$ cat config.mk
export PLATFORM = ihp-sg13g2
export DESIGN_NAME = cam_stream_mux_flat
export DESIGN_NICKNAME = d
export VERILOG_FILES = /design/src/rtl/cam_stream_mux_if.sv /design/src/rtl/cam_stream_mux.sv /design/src/flat_wrapper.sv
export SDC_FILE = /design/constraint.sdc
export NUM_CORES = 1
export LEC_CHECK = 0
export BUFFER_PORTS_ARGS = -buffer_cell sg13g2_buf_2
export CORE_MARGIN = 20
export CORE_UTILIZATION = 60
export CTS_CLUSTER_SIZE = 6
export DETAILED_ROUTE_END_ITERATION = 10
export PLACE_DENSITY = 0.82
export SKIP_CTS_REPAIR_TIMING = 1
export SLEW_MARGIN = 25
export SYNTH_ARGS = -nofsm -noshare
export SYNTH_HDL_FRONTEND = slang
export SYNTH_SLANG_ARGS = --single-unit
export TNS_END_PERCENT = 50
$ cat constraint.sdc
create_clock -name clk -period 3.05 [get_ports clk]
set_clock_uncertainty 0.2 [all_clocks]
set_input_delay 0.61 -clock clk [delete_from_list [all_inputs] [get_ports clk]]
set_output_delay 0.61 -clock clk [all_outputs]
set_load 0.005 [all_outputs]
$ cat src/rtl/cam_stream_mux_if.sv
// cam_stream_mux_if: per-channel camera input streams plus the muxed output stream.
interface cam_stream_mux_if #(
    parameter int NUM_CH = 2,
    parameter int DATA_W = 16
);
    localparam int CW = (NUM_CH > 1) ? $clog2(NUM_CH) : 1;
    logic [NUM_CH*DATA_W-1:0] in_data;
    logic [NUM_CH-1:0]        in_valid;
    logic [NUM_CH-1:0]        in_sof;
    logic [NUM_CH-1:0]        in_eof;
    logic [NUM_CH-1:0]        in_ready;
    logic [DATA_W-1:0]        out_data;
    logic                     out_valid;
    logic                     out_sof;
    logic                     out_eof;
    logic [CW-1:0]            out_ch;
    logic                     out_ready;
    modport master (
        output in_data, in_valid, in_sof, in_eof, out_ready,
        input  in_ready, out_data, out_valid, out_sof, out_eof, out_ch
    );
    modport slave (
        input  in_data, in_valid, in_sof, in_eof, out_ready,
        output in_ready, out_data, out_valid, out_sof, out_eof, out_ch
    );
endinterface

$ cat src/rtl/cam_stream_mux.sv
// cam_stream_mux: frame-aware N:1 camera stream mux feeding a show-ahead output FIFO.
// Define CAM_STREAM_MUX_DROP_CNT_EN to build the per-channel dropped-frame counters.
module cam_stream_mux #(
    parameter int NUM_CH = 2,
    parameter int DATA_W = 16,
    parameter int FIFO_DEPTH = 16,
    localparam int CW = (NUM_CH > 1) ? $clog2(NUM_CH) : 1,
    localparam int LW = $clog2(FIFO_DEPTH) + 1
) (
    input  logic                 clk,
    input  logic                 reset,
    cam_stream_mux_if.slave      bus,
    input  logic                 cfg_en,
    input  logic                 cfg_mode,
    input  logic [CW-1:0]        cfg_sel,
    output logic [LW-1:0]        fifo_level,
    output logic [NUM_CH*16-1:0] drop_cnt
);
    localparam int AW = $clog2(FIFO_DEPTH);
    localparam int WW = CW + 2 + DATA_W;
    localparam logic [0:0] IDLE = 1'b0;
    localparam logic [0:0] PASS = 1'b1;

    logic [0:0]    state;
    logic [CW-1:0] sel, last, cand, pch;
    logic          cand_ok, full, empty, start, acc, push, pop;
    logic [AW-1:0] wp, rp;
    logic [WW-1:0] mem [FIFO_DEPTH];
    logic [WW-1:0] head;

    assign full  = fifo_level == LW'(FIFO_DEPTH);
    assign empty = fifo_level == '0;
    assign pop   = !empty && bus.out_ready;

    // Round-robin: scan downward so the nearest channel after last wins.
    always_comb begin
        cand    = cfg_sel;
        cand_ok = (int'(cfg_sel) < NUM_CH) && bus.in_valid[cfg_sel] && bus.in_sof[cfg_sel];
        if (cfg_mode) begin
            cand_ok = 1'b0;
            for (int k = NUM_CH; k >= 1; k--) begin
                if (bus.in_valid[(int'(last) + k) % NUM_CH] && bus.in_sof[(int'(last) + k) % NUM_CH]) begin
                    cand    = CW'((int'(last) + k) % NUM_CH);
                    cand_ok = 1'b1;
                end
            end
        end
    end

    assign start = state == IDLE && cfg_en && cand_ok && !full;
    assign acc   = state == PASS && bus.in_valid[sel] && !full;
    assign push  = start || acc;
    assign pch   = state == IDLE ? cand : sel;

    always_comb begin
        bus.in_ready = '1;
        if (!reset) begin
            if (state == PASS) bus.in_ready[sel] = !full;
            else if (cfg_en && cand_ok) bus.in_ready[cand] = !full;
        end
    end

    always_ff @(posedge clk) begin
        if (reset) begin
            state <= IDLE;
            sel   <= '0;
            last  <= CW'(NUM_CH - 1);
        end else if (start) begin
            sel <= cand;
            if (bus.in_eof[cand]) last <= cand;
            else state <= PASS;
        end else if (acc && bus.in_eof[sel]) begin
            last  <= sel;
            state <= IDLE;
        end
    end

    always_ff @(posedge clk) begin
        if (push) mem[wp] <= {pch, bus.in_sof[pch], bus.in_eof[pch], bus.in_data[int'(pch)*DATA_W +: DATA_W]};
    end

    always_ff @(posedge clk) begin
        if (reset) begin
            wp         <= '0;
            rp         <= '0;
            fifo_level <= '0;
        end else begin
            if (push) wp <= wp + AW'(1);
            if (pop) rp <= rp + AW'(1);
            fifo_level <= fifo_level + LW'(push) - LW'(pop);
        end
    end

    assign head          = mem[rp];
    assign bus.out_valid = !empty;
    assign bus.out_ch    = head[WW-1 -: CW];
    assign bus.out_sof   = head[DATA_W+1];
    assign bus.out_eof   = head[DATA_W];
    assign bus.out_data  = head[DATA_W-1:0];

`ifdef CAM_STREAM_MUX_DROP_CNT_EN
    for (genvar i = 0; i < NUM_CH; i++) begin : g_drop
        logic [15:0] cnt;
        always_ff @(posedge clk) begin
            if (reset) cnt <= '0;
            else if (bus.in_valid[i] && bus.in_sof[i] && bus.in_ready[i] && !(push && int'(pch) == i) && cnt != 16'hFFFF)
                cnt <= cnt + 16'd1;
        end
        assign drop_cnt[i*16 +: 16] = cnt;
    end
`else
    assign drop_cnt = '0;
`endif
endmodule
$ cat src/flat_wrapper.sv
// flat-port wrapper written by rule: the top's interface ports become plain ports
module cam_stream_mux_flat 
#(
    parameter int NUM_CH = 2,
    parameter int DATA_W = 16,
    parameter int FIFO_DEPTH = 16,
    localparam int CW = (NUM_CH > 1) ? $clog2(NUM_CH) : 1,
    localparam int LW = $clog2(FIFO_DEPTH) + 1
)
  (clk, reset, cfg_en, cfg_mode, cfg_sel, fifo_level, drop_cnt, bus_in_data, bus_in_valid, bus_in_sof, bus_in_eof, bus_out_ready, bus_in_ready, bus_out_data, bus_out_valid, bus_out_sof, bus_out_eof, bus_out_ch);
  cam_stream_mux_if #(.NUM_CH(NUM_CH), .DATA_W(DATA_W)) bus_i ();
  input  logic clk;
  input  logic reset;
  input  logic cfg_en;
  input  logic cfg_mode;
  input  logic [CW-1:0] cfg_sel;
  output logic [LW-1:0] fifo_level;
  output logic [NUM_CH*16-1:0] drop_cnt;
  input wire logic [$bits(bus_i.in_data)-1:0] bus_in_data;
  input wire logic [$bits(bus_i.in_valid)-1:0] bus_in_valid;
  input wire logic [$bits(bus_i.in_sof)-1:0] bus_in_sof;
  input wire logic [$bits(bus_i.in_eof)-1:0] bus_in_eof;
  input wire logic [$bits(bus_i.out_ready)-1:0] bus_out_ready;
  output wire logic [$bits(bus_i.in_ready)-1:0] bus_in_ready;
  output wire logic [$bits(bus_i.out_data)-1:0] bus_out_data;
  output wire logic [$bits(bus_i.out_valid)-1:0] bus_out_valid;
  output wire logic [$bits(bus_i.out_sof)-1:0] bus_out_sof;
  output wire logic [$bits(bus_i.out_eof)-1:0] bus_out_eof;
  output wire logic [$bits(bus_i.out_ch)-1:0] bus_out_ch;
  assign bus_i.in_data = bus_in_data;
  assign bus_i.in_valid = bus_in_valid;
  assign bus_i.in_sof = bus_in_sof;
  assign bus_i.in_eof = bus_in_eof;
  assign bus_i.out_ready = bus_out_ready;
  assign bus_in_ready = bus_i.in_ready;
  assign bus_out_data = bus_i.out_data;
  assign bus_out_valid = bus_i.out_valid;
  assign bus_out_sof = bus_i.out_sof;
  assign bus_out_eof = bus_i.out_eof;
  assign bus_out_ch = bus_i.out_ch;
  cam_stream_mux #(.NUM_CH(NUM_CH), .DATA_W(DATA_W), .FIFO_DEPTH(FIFO_DEPTH)) u_core (.clk(clk), .reset(reset), .bus(bus_i), .cfg_en(cfg_en), .cfg_mode(cfg_mode), .cfg_sel(cfg_sel), .fifo_level(fifo_level), .drop_cnt(drop_cnt));
endmodule
# Word-level counts from Yosys, hierarchy flattened
# Memories as Yosys holds them, arrays and structs flattened. A register that Yosys moved wholly into a read port is not among the register bits.
# Index checks and enable logic that the tools add are counted.
# word_totals
register_bits	16
latchBits	0
ram_bits	304
mem_bits_ro	0
input_bits	44
out_inout_bits	59
wordCells	102
n_memories	1
# mem_list
name	depth	width	rd	rd_clocked_by_memory_dff	wr	line_no	text
u_core.mem	16	19	1	1	1	cam_stream_mux.sv:28	logic [WW-1:0] mem [FIFO_DEPTH];
# classes
addsub	6
n_mul	0
div	0
magnitude_cmp	8
eq_ne	3
shifts	1
n_mux	50
bitwise_logic	7
reduce_logical	20
# ops
cell	count
$mux W1	43
$shiftx A32 B6 Y16	1
$logic_and A1 B1 Y1	13
$add A4 B1 Y4 const B	2
$lt A1 B2 Y1 const B	4
$mux W4	2
$lt A2 B3 Y1 const B	2
$mux W2	3
$add A5 B1 Y5	1
$eq A5 B5 Y1 const B	1
$logic_not A5 Y1	1
$sub A5 B1 Y5	1
$ne A2 B2 Y1 const B	2
$not A2 Y2	2
$or A2 B2 Y2	2
$reduce_and A2 Y1	2
$add A1 B1 Y1 const B	2
$and A1 B1 Y1 const A	2
$demux W1 S1	2
$ge A1 B1 Y1 const B	2
$logic_not A1 Y1	2
$reduce_bool A2 Y1	1
$logic_or A1 B1 Y1	1
$not A1 Y1	1

# Depth between registers and ports, before layout
# Gate-level depths: netlist (run 1).
# depth
word_depth	18
ltp_mapped	11
ltp_nobuf	6

# Least setup slack after synthesis (run 1)
# No wires, ideal clock.
# synth_timing
path_kind	input to output
from	input port cfg_mode
to	output port bus_in_ready[0]
arrival_ns	1.350
t_required_ns	2.240
path_slack_ns	0.890
stages	8
n_path_buf	3
cell_sequence	and3_1 o21ai_1 nand3_1 buf_1 buf_2 and2_1 buf_4 nand4_1
# synth_between
elab_chain_cells	10
elab_cells_between_ends	13
classes_between	order compare: 2; mux: 7; bitwise: 2; reduce/logical: 2
# synth_rtl
element	line_no	text
start: declaration	flat_wrapper.sv:15	input logic cfg_mode;
$mux W1	cam_stream_mux.sv:39	if (cfg_mode) begin
$lt A1 B2 Y1 (implied by the code) or $ge A1 B1 Y1 (tied branches)	cam_stream_mux.sv:59	else if (cfg_en && cand_ok) bus.in_ready[cand] = !full;
$logic_and A1 B1 Y1 (implied by the code)	cam_stream_mux.sv:59	
$mux W1 (implied by the code)	cam_stream_mux.sv:59	
$demux W1 S1	cam_stream_mux.sv:59	
$not A2 Y2 (no line)	n/a	
$or A2 B2 Y2 (no line)	n/a	
$mux W2 *	cam_stream_mux.sv:59	
$mux W2 *	cam_stream_mux.sv:58	if (state == PASS) bus.in_ready[sel] = !full;
$mux W2 *	cam_stream_mux.sv:57	if (!reset) begin
end: declaration	flat_wrapper.sv:24	output wire logic [$bits(bus_i.in_ready)-1:0] bus_in_ready;
# Mark *: on every way between the ends. The rest lies on a longest branch, timed or not.

==> metrics, run 1 <==
Max-Cap Viols=0; total die area=66,600 um2; via count=11,400; Initial Utilization=61.9%; largest net degree at the start of global routing=9; HPWL Detailed=40,200 um; number of antenna diodes=0; Final Slew Violations=0; CTS Root Cell=buf_8; outcome=finished, final reports clean; final-layout fill cell count=1,898; Startpoint Class=flip-flop; post-route clock period utilization=88.0%; unrepaired setup endpoints after global routing=false; Clock Latency Late Sink=330 ps; vias per cell=6.11; Seq pwr share=54.8%; Worst EP required=2240 ps; WL/cell=28.5 um; Site Rows=56; DR pass1 iterations=4; Synth Warn #=1; syn_area_per_cell=20.5 um2; critical path arrival=1870 ps; final setup violation count=0; Distinct cells, synth=34; total gr overflow=0; fin nets=1,912; post-detailed-route count of antenna-violating nets=0; Final Instance Count excl. Fillers=1,868; IO Port Bufs=70; Metal4 usage=0.183%; worst r2r path cells=9; overall power=11.7 mW; share of cells above drive strength 1=8.94%; H-tree Lvls=3; Final Util=72.9%; die span in x=258 um; hold path cells=2; cell area after synthesis=28,500 um2; vias in the first global route=11,400; first-pass GRT wire length=82,100 um; critical path type=flip-flop to primary output; Hold/Removal Path Class=flip-flop to flip-flop; CTS Sinks=324; gr usage total=10.6%; Clock Tree Buf Depth=3; fmax=373 MHz; worst vdd ir=4.26 mV; initial drt markers=739; Metal4 WL post-DR=1890 um; antenna violations before repair=0; Metal2 usage in global routing=29.0%; Leakage Power=1010 nW; synthesized flop and latch total=324; switch share=17.2%; Net Sw Power=2.01 mW; Die Height=258 um; area delta synth->final=17.6%; Reg2Reg Setup Slack=930 ps; CTS tree=done; Max-slew headroom=79.9%; pins over their fanout limit=0; WL Metal3=20,600 um; Worst-path clk slew=20 ps; drt total wl=53,200 um; pwr dens=348 nW/um2; GPL Wtd Cong=0.498; DP Cell Count=1,803; Pint=9.68 mW; GR peak layer=Metal2; Core Footprint=46,000 um2; Metal3 usage=14.6%; Top FF cell, synth=dfrbpq_1; post-layout min period=2680 ps; slew at the pin closest to its max-slew limit=503 ps; Clock power frac=35.8%; Comb power frac=9.4%; # IOs=103; register area share after synthesis=55.7%; number of buffers inserted during clock tree synthesis=63; Crit. End Element=primary output; CP max FO=8; n_taps=0; Final Hold Viols=0; Setup TNS=0 ps; WL Metal2=30,600 um; Post-Syn Instances=1,394; # DRC=0
==> layout by cell type (no fill, tap or decap), drive strengths merged, types with 6 or more instances in the layout <==
cell    instances
nor3            7
nor2          232
buf           304
dfrbpq        324
nand2         111
a21oi         218
nor2b           6
tiehi         324
and2           24
a22oi          20
mux4           95
nand3          14
o21ai         105
and4           10
inv            11
tielo          32
==> through the flow <==
stage | area [um2] | hold WS (ps) | worst slack (ps)
5_1_grt | 33500 | 92.0 | 250
2_1_floorplan | 31100 | 62.2 | 890
3_3_place_gp | 30800 | 71.3 | 591
3_5_place_dp | 30800 | 75.5 | 494
4_1_cts | 33500 | 82.1 | 323
6_report | 33500 | 81.9 | 366
==> worst max-delay path, stage by stage (launching register included) <==
cell	delay, ps
dfrbpq_1	390
buf_8	180
buf_2	200
buf_1	180
mux4_1	260
mux4_1	230
buf_2	100
==> worst paths after layout <==
| check | start | endpoint |
|---|---|---|
| worst max-delay path | flip-flop | bus_out_data[5] |
| worst min-delay path | u_core.mem[0][2] | u_core.mem[0][2] |
| worst max register to register | u_core.sel | u_core.mem[5][13] |
| worst min register to register | u_core.mem[0][2] | u_core.mem[0][2] |
==> state kept, by name (all words and copies together) (netlist names), named ones only <==
| register | flops |
|---|---|
| u_core.rp | 4 |
| u_core.mem | 304 |
| u_core.wp | 4 |
| u_core.fifo_level | 5 |
| u_core.last | 1 |
| u_core.sel | 1 |
| u_core.state | 1 |
==> Yosys cell counts (2+ instances only) <==
library cell,number,share of area [%]
a22oi_1,20,0.76
xnor2_1,4,0.20
dfrbpq_1,324,56
and3_1,2,0.089
buf_4,38,1.9
and4_1,10,0.51
inv_1,11,0.21
nand3b_1,4,0.18
nand2b_1,2,0.064
xor2_1,3,0.15
mux2_1,3,0.19
nand4_1,5,0.19
nor3_1,2,0.064
or2_1,2,0.064
nor3_2,5,0.29
buf_1,60,1.5
buf_8,33,2.7
nor2_1,232,5.9
nand2_1,110,2.8
and2_1,24,0.76
buf_2,53,1.7
a21oi_1,217,6.9
nor2b_1,6,0.19
o21ai_1,105,3.3
a21o_1,3,0.13
nand3_1,14,0.45
mux4_1,95,13
==> cells by family after synthesis <==
group | after synthesis | share of synthesized area (%)
compound gates | 347 | 11.2
xor+xnor | 7 | 0.356
buf+inv | 195 | 8.09
flops | 324 | 55.7
mux | 99 | 13.0
other cells | 2 | 0.0509
simple gates | 420 | 11.6
==> cell type report <==
type                    instances  area, um2  share of cell area [%]
clock buffers                  65       2750                    8.21
inverters                      11       59.9                   0.179
multi-input cells             873      10300                    30.8
flip-flops and latches        324      15900                    47.3
tie cells                     356       2580                    7.70
repair buffers                239       1960                    5.83
==> power by group through the flow <==
stage | clock, mW | combinational (mW) | sequential, mW
3_3_place_gp | 0 | 1.05 | 6.44
2_1_floorplan | 0 | 0.828 | 6.40
3_5_place_dp | 0 | 1.08 | 6.45
4_1_cts | 4.19 | 1.10 | 6.40
6_report | 4.18 | 1.10 | 6.40
5_1_grt | 4.34 | 1.21 | 6.43
==> per-layer routing <==
metal | up-vias | part of all wire (%)
Metal1 | 5778 | -
Metal2 | 5355 | 58
Metal3 | 286 | 39
Metal4 | 2 | 3.6
Metal5 | - | 0.038
Note: power is estimated with default switching activity, not from simulation.
==> run 2: changes to the inputs <==
Settings changed: BUFFER_PORTS_ARGS -buffer_cell sg13g2_buf_2 to -buffer_cell sg13g2_buf_4.
==> metrics, run 2 (synthesis gave the netlist of run 1 again) <==
switch share=17.2% (about the same); # IOs=103 (unchanged); critical path arrival=1820 ps (was 1870 ps); critical path type=flip-flop to primary output (unchanged); Core Footprint=46,000 um2 (unchanged); Die Height=258 um (unchanged); CTS Root Cell=buf_8 (unchanged); total gr overflow=0 (unchanged); slew at the pin closest to its max-slew limit=462 ps (was 503 ps); Pint=9.73 mW (was 9.68 mW); Startpoint Class=flip-flop (unchanged); Final Util=73.6% (was 72.9%); Crit. End Element=primary output (unchanged); fin nets=1,914 (was 1,912); Final Instance Count excl. Fillers=1,870 (was 1,868); largest net degree at the start of global routing=9 (unchanged); IO Port Bufs=70 (unchanged); CP max FO=8 (unchanged); Max-slew headroom=81.6% (was 79.9%); HPWL Detailed=40,000 um (was 40,200 um); max FFs per register=304 (unchanged); vias per cell=6.10 (was 6.11); design area=33,900 um2 (was 33,500 um2); Setup WS pre-CTS=469 ps (was 494 ps); antenna violations before repair=0 (unchanged); via count=11,400 (about the same); Clock Tree Buf Depth=3 (unchanged); gr usage total=10.5% (was 10.6%); WL/cell=28.5 um (about the same); largest registers=u_core.mem (304), u_core.fifo_level (5) (unchanged); Final Hold Viols=0 (unchanged); Setup TNS=0 ps (unchanged); Clock Latency Late Sink=330 ps (about the same); Metal4 usage=0.308% (was 0.183%); Site Rows=56 (unchanged); Comb power frac=9.8% (was 9.4%); Clock power frac=35.7% (was 35.8%); share of cells above drive strength 1=8.56% (was 8.94%); H-tree Lvls=3 (unchanged); GPL Wtd Cong=0.494 (was 0.498); Max-Cap Viols=0 (unchanged); Seq pwr share=54.5% (was 54.8%); Final Slew Violations=0 (unchanged); Initial Utilization=61.9% (unchanged); GR peak layer=Metal2 (unchanged); die span in x=258 um (unchanged); Top reg by flops=u_core.mem (unchanged); CTS Sinks=324 (unchanged); Post-DP Area=31,100 um2 (was 30,800 um2); final setup violation count=0 (unchanged); post-detailed-route count of antenna-violating nets=0 (unchanged); number of antenna diodes=0 (unchanged); pwr dens=347 nW/um2 (was 348 nW/um2); most frequent cells in the layout=dfrbpq_1, tiehi, nor2_1 (unchanged); CTS tree=done (unchanged); area delta synth->final=18.9% (was 17.6%); WHS=80.4 ps (was 81.9 ps); n_taps=0 (unchanged); post-route clock period utilization=86.4% (was 88.0%); Setup WS post-layout=416 ps (was 366 ps); Worst-path clk slew=20 ps (about the same); DR pass1 iterations=4 (unchanged); Worst EP required=2240 ps (about the same); unrepaired setup endpoints after global routing=false (unchanged); fmax=380 MHz (was 373 MHz); number of buffers inserted during clock tree synthesis=63 (unchanged); Metal3 usage=14.7% (was 14.6%); Metal2 usage in global routing=28.6% (was 29.0%); DP Cell Count=1,805 (was 1,803); overall power=11.8 mW (was 11.7 mW); Leakage Power=1000 nW (was 1010 nW); outcome=finished, final reports clean (unchanged); total die area=66,600 um2 (unchanged); first-pass GRT wire length=82,000 um (was 82,100 um); pins over their fanout limit=0 (unchanged); Hold/Removal Path Class=flip-flop to flip-flop (unchanged); initial drt markers=712 (was 739); worst vdd ir=4.42 mV (was 4.26 mV); # DRC=0 (unchanged); drt total wl=53,300 um (was 53,200 um); Net Sw Power=2.03 mW (was 2.01 mW); post-layout min period=2630 ps (was 2680 ps); vias in the first global route=11,400 (about the same)
## run 2: worst max-delay path: stages (launching register included)
cell      delay, ps
dfrbpq_1        260
buf_2           220
buf_1           340
mux4_1          320
mux4_1          240
buf_4           100
## run 2: path summary, 6_finish.rpt
check / depth (start not counted) / startpoint / slack (ps) / endpoint
setup / recovery: 5 / flip-flop / 420 / bus_out_data[5]
hold / removal: 2 / u_core.mem[11][4] / 80 / u_core.mem[11][4]
setup reg to reg: 7 / u_core.state / 910 / u_core.mem[4][13]
hold reg to reg: 2 / u_core.mem[11][4] / 80 / u_core.mem[11][4]
## run 2: area by class of cell
type                    count  area [um2]
inverters                  11        59.9
fillers                  1859       12100
tie cells                 356        2580
flip-flops and latches    324       15900
multi-input cells         873       10300
repair buffers            241        2300
clock buffers              65        2750
## run 2: power by group through the flow
stage / Clock, mW / Combinational, mW / Sequential (mW)
floorplan: 0 / 0.828 / 6.40
detailed placement: 0 / 1.13 / 6.45
global placement: 0 / 1.10 / 6.43
finish: 4.20 / 1.15 / 6.41
CTS: 4.20 / 1.14 / 6.41
global route: 4.35 / 1.25 / 6.43
## run 2: metal layers
layer,wire length [um],up-vias,share of wire [%]
Metal1,-,5765,-
Metal2,30200,5296,57
Metal3,20600,342,39
Metal4,2480,0,4.7
Metal5,0,-,0
==> run 3: changes to the inputs <==
Settings changed: CORE_UTILIZATION 60 to 33, PLACE_DENSITY 0.82 to unset.
==> metrics, run 3 (synthesis gave the netlist of run 1 again) <==
outcome=finished, final reports clean (unchanged); Leakage Power=3400 nW (was 1000 nW); Clock Tree Buf Depth=3 (unchanged); vias per cell=5.87 (was 6.10); CTS tree=done (unchanged); die span in x=334 um (was 258 um); Worst-path clk slew=20 ps (about the same); CTS Root Cell=buf_16 (was buf_8); post-layout min period=2560 ps (was 2630 ps); Core Footprint=85,500 um2 (was 46,000 um2); # DRC=0 (unchanged); via count=11,100 (was 11,400); Startpoint Class=flip-flop (unchanged); fin nets=1,933 (was 1,914); total gr overflow=0 (unchanged); max FFs per register=304 (unchanged); Site Rows=77 (was 56); Clock Latency Late Sink=270 ps (was 330 ps); vias in the first global route=11,800 (was 11,400); antenna violations before repair=0 (unchanged); worst vdd ir=4.08 mV (was 4.42 mV); DP Cell Count=1,824 (was 1,805); post-detailed-route count of antenna-violating nets=0 (unchanged); Hold/Removal Path Class=flip-flop to flip-flop (unchanged); Max-Cap Viols=0 (unchanged); Initial Utilization=33.3% (was 61.9%); pins over their fanout limit=0 (unchanged); area delta synth->final=20.2% (was 18.9%); GPL Wtd Cong=0.506 (was 0.494); number of buffers inserted during clock tree synthesis=63 (unchanged); n_taps=0 (unchanged); gr usage total=6.42% (was 10.5%); WL/cell=29.3 um (was 28.5 um); number of antenna diodes=0 (unchanged); initial drt markers=427 (was 712); critical path arrival=1750 ps (was 1820 ps); IO Port Bufs=70 (unchanged); WL Metal2=29,500 um (was 30,200 um); total die area=112,000 um2 (was 66,600 um2); unrepaired setup endpoints after global routing=false (unchanged); WP buf/inv=4 (was 3); Worst EP required=2240 ps (about the same); Top reg by flops=u_core.mem (unchanged); drt total wl=55,300 um (was 53,300 um); Final Slew Violations=0 (unchanged); Final Instance Count excl. Fillers=1,889 (was 1,870); CP max FO=8 (unchanged); Final Hold Viols=0 (unchanged); Post-DP Area=31,300 um2 (was 31,100 um2); fmax=391 MHz (was 380 MHz); Setup WS post-layout=493 ps (was 416 ps); first-pass GRT wire length=84,000 um (was 82,000 um); Setup WS pre-CTS=481 ps (was 469 ps); # IOs=103 (unchanged); Max-slew headroom=77.4% (was 81.6%); crit path cell chain=buf_8 > buf_1 > buf_1 > mux4_1 > mux4_1 > buf_4 (was buf_2 > buf_1 > mux4_1 > mux4_1 > buf_4); Setup TNS=0 ps (unchanged); HPWL Detailed=42,500 um (was 40,000 um); most frequent cells in the layout=dfrbpq_1, tiehi, nor2_1 (unchanged); share of cells above drive strength 1=9.21% (was 8.56%); slew at the pin closest to its max-slew limit=566 ps (was 462 ps); H-tree Lvls=3 (unchanged); Die Height=334 um (was 258 um); critical path type=flip-flop to primary output (unchanged); Worst path slowest cell=dfrbpq_1 (was buf_1); Metal4 WL post-DR=691 um (was 2480 um); design area=34,300 um2 (was 33,900 um2); Final Util=40.1% (was 73.6%); Worst path max stage delay=260 ps (was 340 ps); DR pass1 iterations=4 (unchanged); CTS Sinks=324 (unchanged); post-route clock period utilization=83.8% (was 86.4%); largest registers=u_core.mem (304), u_core.fifo_level (5) (unchanged); CP top delay family=buffers and inverters (unchanged); Crit. End Element=primary output (unchanged); WL Metal3=25,000 um (was 20,600 um); largest net degree at the start of global routing=9 (unchanged); pwr dens=351 nW/um2 (was 347 nW/um2); final setup violation count=0 (unchanged)
## run 3: power breakdown
| group | switching, mW | internal, mW |
|---|---|---|
| clock network | 1.39 | 3.09 |
| registers | 0.133 | 6.27 |
| logic | 0.549 | 0.603 |
## run 3: worst paths after layout
check | from | cells after the start | to | slack [ps]
hold reg to reg | u_core.mem[11][3] | 2 | u_core.mem[11][3] | 80
setup / recovery | flip-flop | 6 | bus_out_data[15] | 490
setup reg to reg | u_core.fifo_level[1] | 9 | u_core.mem[5][9] | 1000
hold / removal | u_core.mem[11][3] | 2 | u_core.mem[11][3] | 80
## run 3: area by class of cell
cell class / instances / area, um2
repair buffers: 260 / 2490
multi-input cells: 873 / 10300
clock buffers: 65 / 2950
flip-flops and latches: 324 / 15900
inverters: 11 / 59.9
fillers: 5146 / 51200
tie cells: 356 / 2580
## run 3: through the flow
step	hold WS [ps]	total power [mW]
floorplan	62.2	7.22
global placement	70.1	7.58
detailed placement	77.2	7.61
CTS	83.5	12.1
global route	94.6	12.4
finish	81.1	12.0
## run 3: layer usage
| layer | vias to the layer above | track usage [%] | part of all wire, % |
|---|---|---|---|
| Metal1 | 5798 | - | - |
| Metal2 | 5156 | 15.4 | 53 |
| Metal3 | 123 | 10.7 | 45 |
| Metal4 | 3 | 0.0304 | 1.2 |
| Metal5 | - | 0 | 0.034 |
## run 3: worst min-delay path, stage by stage, from the launching register on
cell	delay, ps
dfrbpq_1	170
nand2_1	40
o21ai_1	40
